### config.mk
export PLATFORM = ihp-sg13g2
export DESIGN_NAME = pixel_grayscaler
export DESIGN_NICKNAME = d
export VERILOG_FILES = /design/src/rtl/pixel_pkg.sv /design/src/rtl/pixel_grayscaler_gray_mac.sv /design/src/rtl/pixel_grayscaler.sv
export SDC_FILE = /design/constraint.sdc
export NUM_CORES = 1
export LEC_CHECK = 0
export BUFFER_PORTS_ARGS = -buffer_cell sg13g2_buf_2
export CAP_MARGIN = 25
export CORE_MARGIN = 17
export CORE_UTILIZATION = 55
export DETAILED_ROUTE_END_ITERATION = 10
export PLACE_DENSITY_LB_ADDON = 0.15
export RECOVER_POWER = 100
export SYNTH_ARGS = -nofsm -noshare
export SYNTH_HDL_FRONTEND = slang
export SYNTH_HIERARCHICAL = 1
export SYNTH_SLANG_ARGS = --single-unit
export TNS_END_PERCENT = 50
### constraint.sdc
create_clock -name clk -period 3 [get_ports clk]
set_clock_uncertainty 0.2 [all_clocks]
set_input_delay 0.6 -clock clk [delete_from_list [all_inputs] [get_ports clk]]
set_output_delay 0.6 -clock clk [all_outputs]
set_load 0.005 [all_outputs]
### src/rtl/pixel_pkg.sv
// Shared constants and types for the RGB-to-grayscale converter.
// Build option GRAY_ROUND_EN selects round-to-nearest in gray_mac.
package pixel_pkg;

  localparam int N_DEF = 450;
  localparam int M_DEF = 600;

  // Luma weights scaled by 256: 77 + 150 + 29 = 256
  localparam logic [15:0] COEF_R = 16'd77;
  localparam logic [15:0] COEF_G = 16'd150;
  localparam logic [15:0] COEF_B = 16'd29;

  localparam logic [1:0] R_IDX = 2'd0;
  localparam logic [1:0] G_IDX = 2'd1;
  localparam logic [1:0] B_IDX = 2'd2;

  typedef enum logic [1:0] {
    IDLE    = 2'd0,
    COLLECT = 2'd1,
    COMPUTE = 2'd2,
    OUTPUT  = 2'd3
  } state_t;

endpackage

### src/rtl/pixel_grayscaler_gray_mac.sv
// Combinational weighted sum of one RGB pixel reduced to an 8-bit gray level.
// Build option GRAY_ROUND_EN: round to nearest instead of truncating.
module gray_mac
  import pixel_pkg::*;
(
  input  logic [7:0] r,
  input  logic [7:0] g,
  input  logic [7:0] b,
  output logic [7:0] gray
);

  logic [15:0] sum;

  // Maximum sum is 256*255, so the 16-bit result never wraps, even with +128
  function automatic logic [7:0] scale_gray(input logic [15:0] s);
`ifdef GRAY_ROUND_EN
    return 8'((s + 16'd128) >> 8);
`else
    return s[15:8];
`endif
  endfunction

  assign sum  = COEF_R * {8'h00, r} + COEF_G * {8'h00, g} + COEF_B * {8'h00, b};
  assign gray = scale_gray(sum);

endmodule

### src/rtl/pixel_grayscaler.sv
// Frame-level RGB-to-grayscale converter: collects R,G,B bytes, computes gray, hands it off.
// Build option GRAY_ROUND_EN (see gray_mac) changes only the arithmetic, not the timing.
module pixel_grayscaler
  import pixel_pkg::*;
#(
  parameter int N = N_DEF,
  parameter int M = M_DEF
) (
  input  logic       clk,
  input  logic       rst_n,
  input  logic       start,
  input  logic [7:0] in_data,
  input  logic       in_valid,
  output logic       pause,
  output logic [7:0] gray_data,
  output logic       gray_valid,
  input  logic       gray_ready,
  output logic       done
);

  localparam int PIXELS = N * M;
  localparam int CNT_W  = $clog2(PIXELS + 1);

  state_t           state;
  logic [1:0]       byte_idx;
  logic [CNT_W-1:0] pix_cnt;
  logic [7:0]       r;
  logic [7:0]       g;
  logic [7:0]       b;
  logic [7:0]       gray_next;
  logic             last_pix;

  gray_mac u_mac (
    .r    (r),
    .g    (g),
    .b    (b),
    .gray (gray_next)
  );

  assign last_pix   = (pix_cnt == CNT_W'(PIXELS - 1));
  assign pause      = (state != COLLECT);
  assign gray_valid = (state == OUTPUT);
  // done marks the accepting cycle of the final pixel, so it follows gray_ready
  assign done       = (state == OUTPUT) && gray_ready && last_pix;

  always_ff @(posedge clk or negedge rst_n) begin
    if (!rst_n) begin
      state     <= IDLE;
      byte_idx  <= R_IDX;
      pix_cnt   <= '0;
      r         <= 8'h00;
      g         <= 8'h00;
      b         <= 8'h00;
      gray_data <= 8'h00;
    end else begin
      case (state)
        IDLE: begin
          if (start) begin
            state    <= COLLECT;
            byte_idx <= R_IDX;
            pix_cnt  <= '0;
          end
        end
        COLLECT: begin
          if (in_valid) begin
            case (byte_idx)
              R_IDX: begin
                r        <= in_data;
                byte_idx <= G_IDX;
              end
              G_IDX: begin
                g        <= in_data;
                byte_idx <= B_IDX;
              end
              default: begin
                b        <= in_data;
                byte_idx <= R_IDX;
                state    <= COMPUTE;
              end
            endcase
          end
        end
        COMPUTE: begin
          gray_data <= gray_next;
          state     <= OUTPUT;
        end
        OUTPUT: begin
          if (gray_ready) begin
            pix_cnt  <= pix_cnt + 1'b1;
            byte_idx <= R_IDX;
            state    <= last_pix ? IDLE : COLLECT;
          end
        end
        default: state <= IDLE;
      endcase
    end
  end

endmodule

==> results of run 1 <==
logic make-up after synthesis:
logic type,Yosys count
compound gates,236
xor+xnor,140
simple gates,447
flops,55
buf+inv,111
mux,51
sequential cells by signal (all words and copies together) (netlist names):
signal     cells
b              8
byte_idx       2
g              8
gray_data      8
pix_cnt       19
r              8
state          2
cells in the mapped netlist, drive strengths merged:
cell type,number,area (um^2)
buf,73,728
or3,14,178
a22oi,29,315
o21ai,86,780
nor4,24,294
nand3b,11,140
a21o,17,216
and2,21,191
nor2,97,708
nand2b,22,200
a221oi,26,377
nor2b,30,276
nand4,19,207
inv,38,214
nand2,84,610
nor3,48,457
mux2,51,929
or2,21,191
xor2,37,537
and3,11,140
and4,7,102
a21oi,78,719
xnor2,103,1500
dfrbpq,55,2690
or4,5,72.6
nand3,33,299
through the flow:
stage / setup slack, ns / hold WS, ns / TNS [ns] / area [um^2]
after floorplan: 0.00218 / 0.0782 / 0 / 13100
after global placement: -0.0925 / 0.103 / -0.233 / 14800
after detailed placement: -0.156 / 0.111 / -0.582 / 14800
after CTS: -0.00918 / 0.116 / -0.00918 / 15500
after global routing: -0.313 / 0.125 / -1.53 / 15600
final: -0.122 / 0.117 / -0.352 / 15600
per-layer routing:
| layer | global-route usage, % | vias to the layer above |
|---|---|---|
| Metal3 | 16.5 | 192 |
| Metal5 | 0 | - |
| Metal2 | 26.6 | 3641 |
| Metal4 | 0 | 7 |
| Metal1 | - | 4249 |
worst max-delay path by stage:
stage | startpoint | to | slack, ns | cells after the start
after floorplan | b[7] | gray_data[6] | 0.002 | 18
after global routing | g[4] | gray_data[6] | -0.31 | 22
after global placement | g[1] | gray_data[6] | -0.09 | 19
after detailed placement | g[1] | gray_data[6] | -0.16 | 19
after CTS | g[1] | gray_data[6] | -0.009 | 21
final | g[4] | gray_data[6] | -0.12 | 23
cell type report:
type	instances	area, um^2	area share (%)
Clock inverter	1	5.44	0.0349
Inverter	38	216	1.38
Sequential cell	55	2710	17.3
Timing Repair Buffer	346	2910	18.6
Multi-Input combinational cell	874	9560	61.3
Clock buffer	9	212	1.36
worst reg2reg max path, stage delays in order (launching register included):
cell	delay, ns
dfrbpq_2	0.21
buf_4	0.08
buf_8	0.08
nor2b_2	0.10
a22oi_1	0.12
buf_1	0.09
o21ai_1	0.07
mux2_1	0.23
o21ai_1	0.15
nand2_1	0.11
xnor2_1	0.14
buf_1	0.09
buf_1	0.07
xor2_1	0.10
a22oi_1	0.10
nand3b_1	0.12
a21oi_2	0.08
nor4_2	0.21
buf_1	0.13
a21oi_2	0.08
nand3_1	0.05
and4_1	0.19
xor2_1	0.12
mux2_1	0.10
what timing repair did:
item / CTS / global route
resized for setup: 38 / 16
hold endpoints to repair: 0 / 0
pin swaps: 51 / 53
setup buffers: 35 / 13
hold buffers: 0 / 0
setup endpoints to repair: 6 / 7
==> results_dict.tcl, run 1 <==
set metrics [dict create \
    metal3WireLength_mm 12.1 \
    grt_pass1_wl_mm 45.6 \
    cts-buffers-inserted 9 \
    final_cells 1323 \
    cts_root_buf "buf_8" \
    violations "setup timing" \
    synth_cells 1040 \
    wl_metal2_mm 15.0 \
    ios 24 \
    slew_violations 0 \
    dr.pass1.iters 5 \
    path_max_fanout 8 \
    timing.fmax_mhz 320 \
    maxUsedRoutingLayer "Metal5" \
    synth_xor_area_share_pct 15.6 \
    first_iter_violations 483 \
    required_ns 2.86 \
    endpoint_kind "flop" \
    rsz0062_at_grt "true" \
    fin_util_pct 67.2 \
    layout_common_cells "buf_1, xnor2_1, nor2_1, o21ai_1, nand2_1" \
    cp_top_family "simple AND/OR/NAND/NOR gates" \
    place_congestion 0.491 \
    hold_path_startpoint "pix_cnt[18]" \
    hold_depth 2 \
    clock-sinks 55 \
    ys_seq_area_share_pct 20.6 \
    htreeDepth 3 \
    layout_setup_ws_ns -0.122 \
    grt_max_degree 9 \
    fill_cells 1297 \
    start_util_pct 56.3 \
    grt-ovfl-total 0 \
    die_x_um 188 \
    worstMarginPinSlew_ns 0.588 \
    drt_wl_total_mm 28.0 \
    wl_metal4_um 826 \
    synth_mux_area_share_pct 7.11 \
    postSynthAreaPerCell_um2 12.6 \
    ys_ff_latch 55 \
    netlist_area_mm2 0.0131 \
    dp_hpwl_mm 22.5 \
    via_count 8089 \
    diodes 0 \
    synth_comb_area_leader "simple AND/OR/NAND/NOR gates" \
    io_buffer_count 23 \
    reg2regPathDepth 23 \
    synthSimpleGateAreaFrac_pct 31.1 \
    crit_chain "buf_4 > buf_8 > nor2b_2 > a22oi_1 > buf_1 > o21ai_1 > mux2_1 > o21ai_1 > nand2_1 > xnor2_1 > buf_1 > buf_1 > xor2_1 > a22oi_1 > nand3b_1 > a21oi_2 > nor4_2 > buf_1 > a21oi_2 > nand3_1 > and4_1 > xor2_1 > mux2_1" \
    drv_fanout 0 \
    clk_pin_slew_ns 0.03 \
    n_tap_cell 0 \
    drive_gt1_share_pct 9.90 \
    chipHeight_um 188 \
    min_period_ns 3.12 \
    grt_pass1_vias 7801 \
    final_common_cell "buf_1" \
    max-cap-violations 0 \
    hold_violations 0 \
    rr_startpoint "g[4]" \
    wl_per_cell_um 21.1 \
    ys_warn_count 4 \
    r2r_setup_slack_ns -0.12 \
    drcViolationCount 0 \
    cp_num_buf_inv 6 \
    synth.distinct_cells 39 \
    relSlewSlack_pct 76.5 \
    crit_slowest_cell "mux2_1" \
    antenna_found_initial 0 \
    nNetsFinal 1337 \
    core_mm2 0.0232 \
    min_to "pix_cnt[18]" \
    area_growth_pct 19.5 \
    grt_use_total_pct 10.5 \
    rr_endpoint "gray_data[6]" \
    post-place-cells 1267 \
    critPathKind "reg -> reg" \
    start_kind "flop" \
    hold_path.class "reg -> reg" \
    crit_arrival_ns 2.99 \
    status "finished with violations" \
    core.rowCount 40 \
    cts_buffer_depth 2 \
    cpPeakStageDelay_ns 0.23 \
    routed_via_density 6.11 \
    drtAntennaViolNets 0 \
    dieArea_mm2 0.0354 \
    cts_tree "built" \
    synth_compound_area_share_pct 18.4 \
    period_share_pct 104 \
    crit_top_cell "buf_1" \
    clock_latency_ns 0.18 \
    synth_nets 1053 \
    setup_viol 6 \
]
Power of run 1 is left out: the tool's default activity adds up to more than one toggle a clock period on the data nets, which glitch-free logic cannot reach.
==> run 2, diff against run 1 <==
PLACE_DENSITY_LB_ADDON = 0.25   (was 0.15)
==> run 2 against run 1 <==
  * The flow still finishes with violations (setup timing)
  * Fmax down 1.7%
  * Clock-buffer cell count unchanged
  * Setup slack worse by 0.053 ns
  * Final cell count up 2.6%
  * Critical path depth unchanged
  * Die area unchanged
==> results_dict.tcl, run 2 (synthesized netlist as in run 1, its figures left out) <==
set metrics [dict create \
    use_metal2_pct 28.0 \
    status "finished with violations" \
    io_buffer_count 23 \
    cts_root_buf "buf_8" \
    grt_use_total_pct 10.6 \
    crit_arrival_ns 3.04 \
    setup_viol 6 \
    timing.fmax_mhz 315 \
    n_tap_cell 0 \
    grt_use_metal3_pct 15.6 \
    cts_buffer_depth 2 \
    cts-hold-fix-buffers 0 \
    area_growth_pct 21.5 \
    endpoint_kind "flop" \
    wl_metal4_mm 1.55 \
    layout_setup_ws_ns -0.175 \
    drtAntennaViolNets 0 \
    drive_gt1_share_pct 10.6 \
    largest_register "pix_cnt" \
    core_mm2 0.0232 \
    hold_violations 0 \
    cts-buffers-inserted 9 \
    rsz0062_at_grt "true" \
    clock_latency_ns 0.18 \
    period_share_pct 106 \
    via_count 8411 \
    clk_pin_slew_ns 0.03 \
    core.rowCount 40 \
    antenna_found_initial 0 \
    first_iter_violations 625 \
    htreeDepth 3 \
    layout_common_cells "buf_1, xnor2_1, o21ai_1, nor2_1, nand2_1" \
    dr.pass1.iters 5 \
    required_ns 2.86 \
    start_util_pct 56.3 \
    wl_metal2_mm 15.4 \
    die_x_um 188 \
    dieArea_mm2 0.0354 \
    drt_wl_total_mm 28.8 \
    metal3WireLength_mm 11.8 \
    chipHeight_um 188 \
    final_common_cell "buf_1" \
    setup-tns-final_ns -0.802 \
    violations "setup timing" \
    drv_fanout 0 \
    grt-ovfl-total 0 \
    grt_pass1_vias 7847 \
    relSlewSlack_pct 77.6 \
    wl_per_cell_um 21.2 \
    grt_max_degree 9 \
    top_usage_layer "Metal2" \
    grt_pass1_wl_mm 46.0 \
    hold_path.class "reg -> reg" \
    ios 24 \
    slew_violations 0 \
    fin_util_pct 68.4 \
    metal4_usage_pct 0.252 \
    path_max_fanout 6 \
    start_kind "flop" \
    dp_hpwl_mm 22.6 \
    routed_via_density 6.20 \
    place_congestion 0.485 \
    critPathKind "reg -> reg" \
    nNetsFinal 1371 \
    drcViolationCount 0 \
    max-cap-violations 0 \
    worstMarginPinSlew_ns 0.562 \
    largest_reg_flops 19 \
    diodes 0 \
    clock-sinks 55 \
    fill_cells 1246 \
    cts_tree "built" \
    min_period_ns 3.18 \
]
[run 2: cell count changes in the layout (fill, tap and decap cells not counted), moves of 3 or more]
cell / delta
a21oi_1: -3
buf_2: +4
nor2_1: -5
nor2_2: +5
buf_1: +31
a21oi_2: +3
[run 2: layer usage]
| metal | up-vias | part of all wire (%) |
|---|---|---|
| Metal4 | 3 | 5.4 |
| Metal3 | 311 | 41 |
| Metal1 | 4320 | - |
| Metal5 | - | 0.017 |
| Metal2 | 3777 | 53 |
[run 2: what timing repair did]
action                                  in CTS  in global routing
resized for setup                           45                 29
pin swaps                                   57                 65
endpoints found under the hold margin        0                  0
endpoints found under the setup margin       7                  8
setup buffers                               43                 24
[run 2: worst paths after layout]
| path | start | endpoint | slack (ns) | cells after the start |
|---|---|---|---|---|
| worst max register to register | g[3] | gray_data[4] | -0.18 | 23 |
| max in group asynchronous | rst_n | b[2] | 1.52 | 4 |
| min in group asynchronous | rst_n | pix_cnt[1] | 0.43 | 1 |
| worst min register to register | pix_cnt[18] | pix_cnt[18] | 0.11 | 2 |
| worst max-delay path | g[3] | gray_data[4] | -0.18 | 23 |
| worst min-delay path | pix_cnt[18] | pix_cnt[18] | 0.11 | 2 |
[run 2: stage by stage]
| stage | hold slack, ns | instances | area, um^2 | worst slack [ns] |
|---|---|---|---|---|
| floorplan | 0.0782 | 1040 | 13100 | 0.00218 |
| global placement | 0.0931 | 1283 | 14900 | -0.131 |
| detailed placement | 0.101 | 1283 | 14900 | -0.256 |
| CTS | 0.111 | 1335 | 15600 | -0.0364 |
| global route | 0.127 | 1357 | 15900 | -0.397 |
| finish | 0.109 | 1357 | 15900 | -0.175 |
[run 2: worst max-delay path, cell delays in order (launching register included)]
cell and delay, ns:
dfrbpq_2 0.23, buf_8 0.09, nor2b_2 0.08, a221oi_1 0.20, nand3_1 0.15, buf_1 0.09
or3_1 0.13, a221oi_1 0.19, buf_2 0.13, nor2_2 0.04, buf_2 0.08, o21ai_1 0.13
xnor2_1 0.17, xnor2_1 0.12, buf_2 0.11, xor2_1 0.08, nor3_2 0.13, nor3_2 0.06
a22oi_1 0.13, buf_1 0.11, buf_1 0.07, nand3b_1 0.10, xnor2_1 0.11, mux2_1 0.12
[run 2: area by class of cell]
class / instances / area (um^2) / share of cell area, %
inverters: 38 / 216 / 1.36
repair buffers: 380 / 3140 / 19.8
flip-flops and latches: 55 / 2710 / 17.0
clock buffers: 9 / 212 / 1.34
clock inverters: 1 / 5.44 / 0.0343
multi-input cells: 874 / 9600 / 60.5
Power of run 2 is left out for the same reason.
==> run 3, diff against run 2 <==
CAP_MARGIN = 40   (was 25)
CORE_UTILIZATION = 30   (was 55)
PLACE_DENSITY = 0.42   (was unset)
PLACE_DENSITY_LB_ADDON = unset   (was 0.25)
==> run 3 against run 2 <==
  * Clock-buffer cell count did not move
  * First-iteration DRC count fell by 42%
  * Largest cell class unchanged
  * The run still ends with setup timing unresolved
  * Critical endpoint is now gray_data[6]
  * Final area rose by 0.29%
  * Non-clock buffer count rose by 18
  * Setup slack improved by 0.044 ns
==> results_dict.tcl, run 3 (synthesized netlist as in run 1, its figures left out) <==
set metrics [dict create \
    status "finished with violations" \
    violations "setup timing" \
    diodes 0 \
    cts-buffers-inserted 9 \
    min_period_ns 3.13 \
    setup_viol 6 \
    grt_pass1_vias 8168 \
    cpPeakStageDelay_ns 0.23 \
    layout_setup_ws_ns -0.131 \
    routed_via_density 5.95 \
    largest_reg_flops 19 \
    drive_gt1_share_pct 8.73 \
    first_iter_violations 361 \
    dieArea_mm2 0.0589 \
    place_congestion 0.496 \
    largest_register "pix_cnt" \
    ios 24 \
    clock_latency_ns 0.19 \
    n_tap_cell 0 \
    fin_util_pct 37.5 \
    area_growth_pct 21.9 \
    critPathKind "reg -> reg" \
    cp_top_family "simple AND/OR/NAND/NOR gates" \
    fill_cells 2876 \
    die_x_um 243 \
    antenna_found_initial 0 \
    dp_hpwl_mm 25.5 \
    via_count 8188 \
    clock-sinks 55 \
    drtAntennaViolNets 0 \
    multi_input_comb_area_mm2 0.00953 \
    crit_chain "buf_8 > o21ai_1 > or3_1 > nand4_1 > buf_2 > xnor2_1 > buf_1 > nor3_1 > nor4_2 > xnor2_1 > buf_8 > xnor2_1 > xor2_1 > and3_1 > o21ai_1 > a221oi_1 > a21oi_2 > nand3_1 > and4_1 > xor2_1 > mux2_1" \
    use_metal2_pct 16.2 \
    grt-ovfl-total 0 \
    rsz0062_at_grt "true" \
    cts_buffer_depth 2 \
    crit_arrival_ns 3.00 \
    core_mm2 0.0425 \
    period_share_pct 104 \
    cts_tree "built" \
    cp_num_buf_inv 4 \
    timing.fmax_mhz 319 \
    start_kind "flop" \
    required_ns 2.86 \
    clk_pin_slew_ns 0.03 \
    hold_path.class "reg -> reg" \
    max-cap-violations 0 \
    endpoint_kind "flop" \
    dr.pass1.iters 5 \
    top_usage_layer "Metal2" \
    final_common_cell "buf_1" \
    grt_use_metal3_pct 12.4 \
    grt_pass1_wl_mm 49.8 \
    relSlewSlack_pct 74.8 \
    htreeDepth 3 \
    hold_slack_ns 0.108 \
    drcViolationCount 0 \
    start_util_pct 30.7 \
    metal4_usage_pct 0 \
    post-place-cells 1328 \
    final_cells 1375 \
    hold_violations 0 \
    fin_area_mm2 0.0159 \
    placed_area_mm2 0.0153 \
    seqCellArea_mm2 0.00271 \
    nNetsFinal 1389 \
    grt_max_degree 9 \
    chipHeight_um 243 \
    core.rowCount 54 \
    crit_slowest_cell "dfrbpq_2" \
    drv_fanout 0 \
    io_buffer_count 23 \
    wl_per_cell_um 22.6 \
    grt_use_total_pct 7.07 \
    cts_root_buf "buf_8" \
    layout_common_cells "buf_1, xnor2_1, nor2_1, o21ai_1, nand2_1" \
    path_max_fanout 8 \
    drt_wl_total_mm 31.1 \
    worstMarginPinSlew_ns 0.632 \
    crit_top_cell "xnor2_1" \
    slew_violations 0 \
]
==> run 3: repair_timing <==
action,CTS,global route
setup buffers,26,11
pin swaps,27,22
resized for setup,23,10
setup endpoints to repair,6,7
hold buffers,0,0
==> run 3: through the flow <==
step / TNS, ns / setup WS, ns
after CTS: -0.668 / -0.158
after detailed placement: -1.06 / -0.247
after floorplan: 0 / 0.00218
after global placement: -1.04 / -0.237
after global routing: -2.39 / -0.433
final: -0.532 / -0.131
==> run 3: layout make-up <==
type / count / share of cell area [%]
multi-input cells: 874 / 59.8
repair buffers: 398 / 20.5
flip-flops and latches: 55 / 17.0
inverters: 38 / 1.34
clock buffers: 9 / 1.33
clock inverters: 1 / 0.0342
==> run 3: routing by layer <==
| metal | up-vias | routed length, um |
|---|---|---|
| Metal5 | - | 0 |
| Metal2 | 3722 | 16000 |
| Metal4 | 0 | 468 |
| Metal1 | 4353 | - |
| Metal3 | 113 | 14600 |
==> run 3: worst paths after layout <==
check	slack, ns	to	depth (start not counted)	startpoint
min in group asynchronous	0.53	pix_cnt[7]	1	rst_n
worst min-delay path	0.11	pix_cnt[18]	2	pix_cnt[18]
worst min register to register	0.11	pix_cnt[18]	2	pix_cnt[18]
worst max-delay path	-0.13	gray_data[6]	21	g[5]
worst max register to register	-0.13	gray_data[6]	21	g[5]
max in group asynchronous	1.26	g[1]	4	rst_n
==> run 3: worst min-delay path, stage by stage (launching register included) <==
cell and delay, ns:
dfrbpq_1 0.18, o21ai_1 0.04, a21oi_1 0.05
Power of run 3 is left out for the same reason.
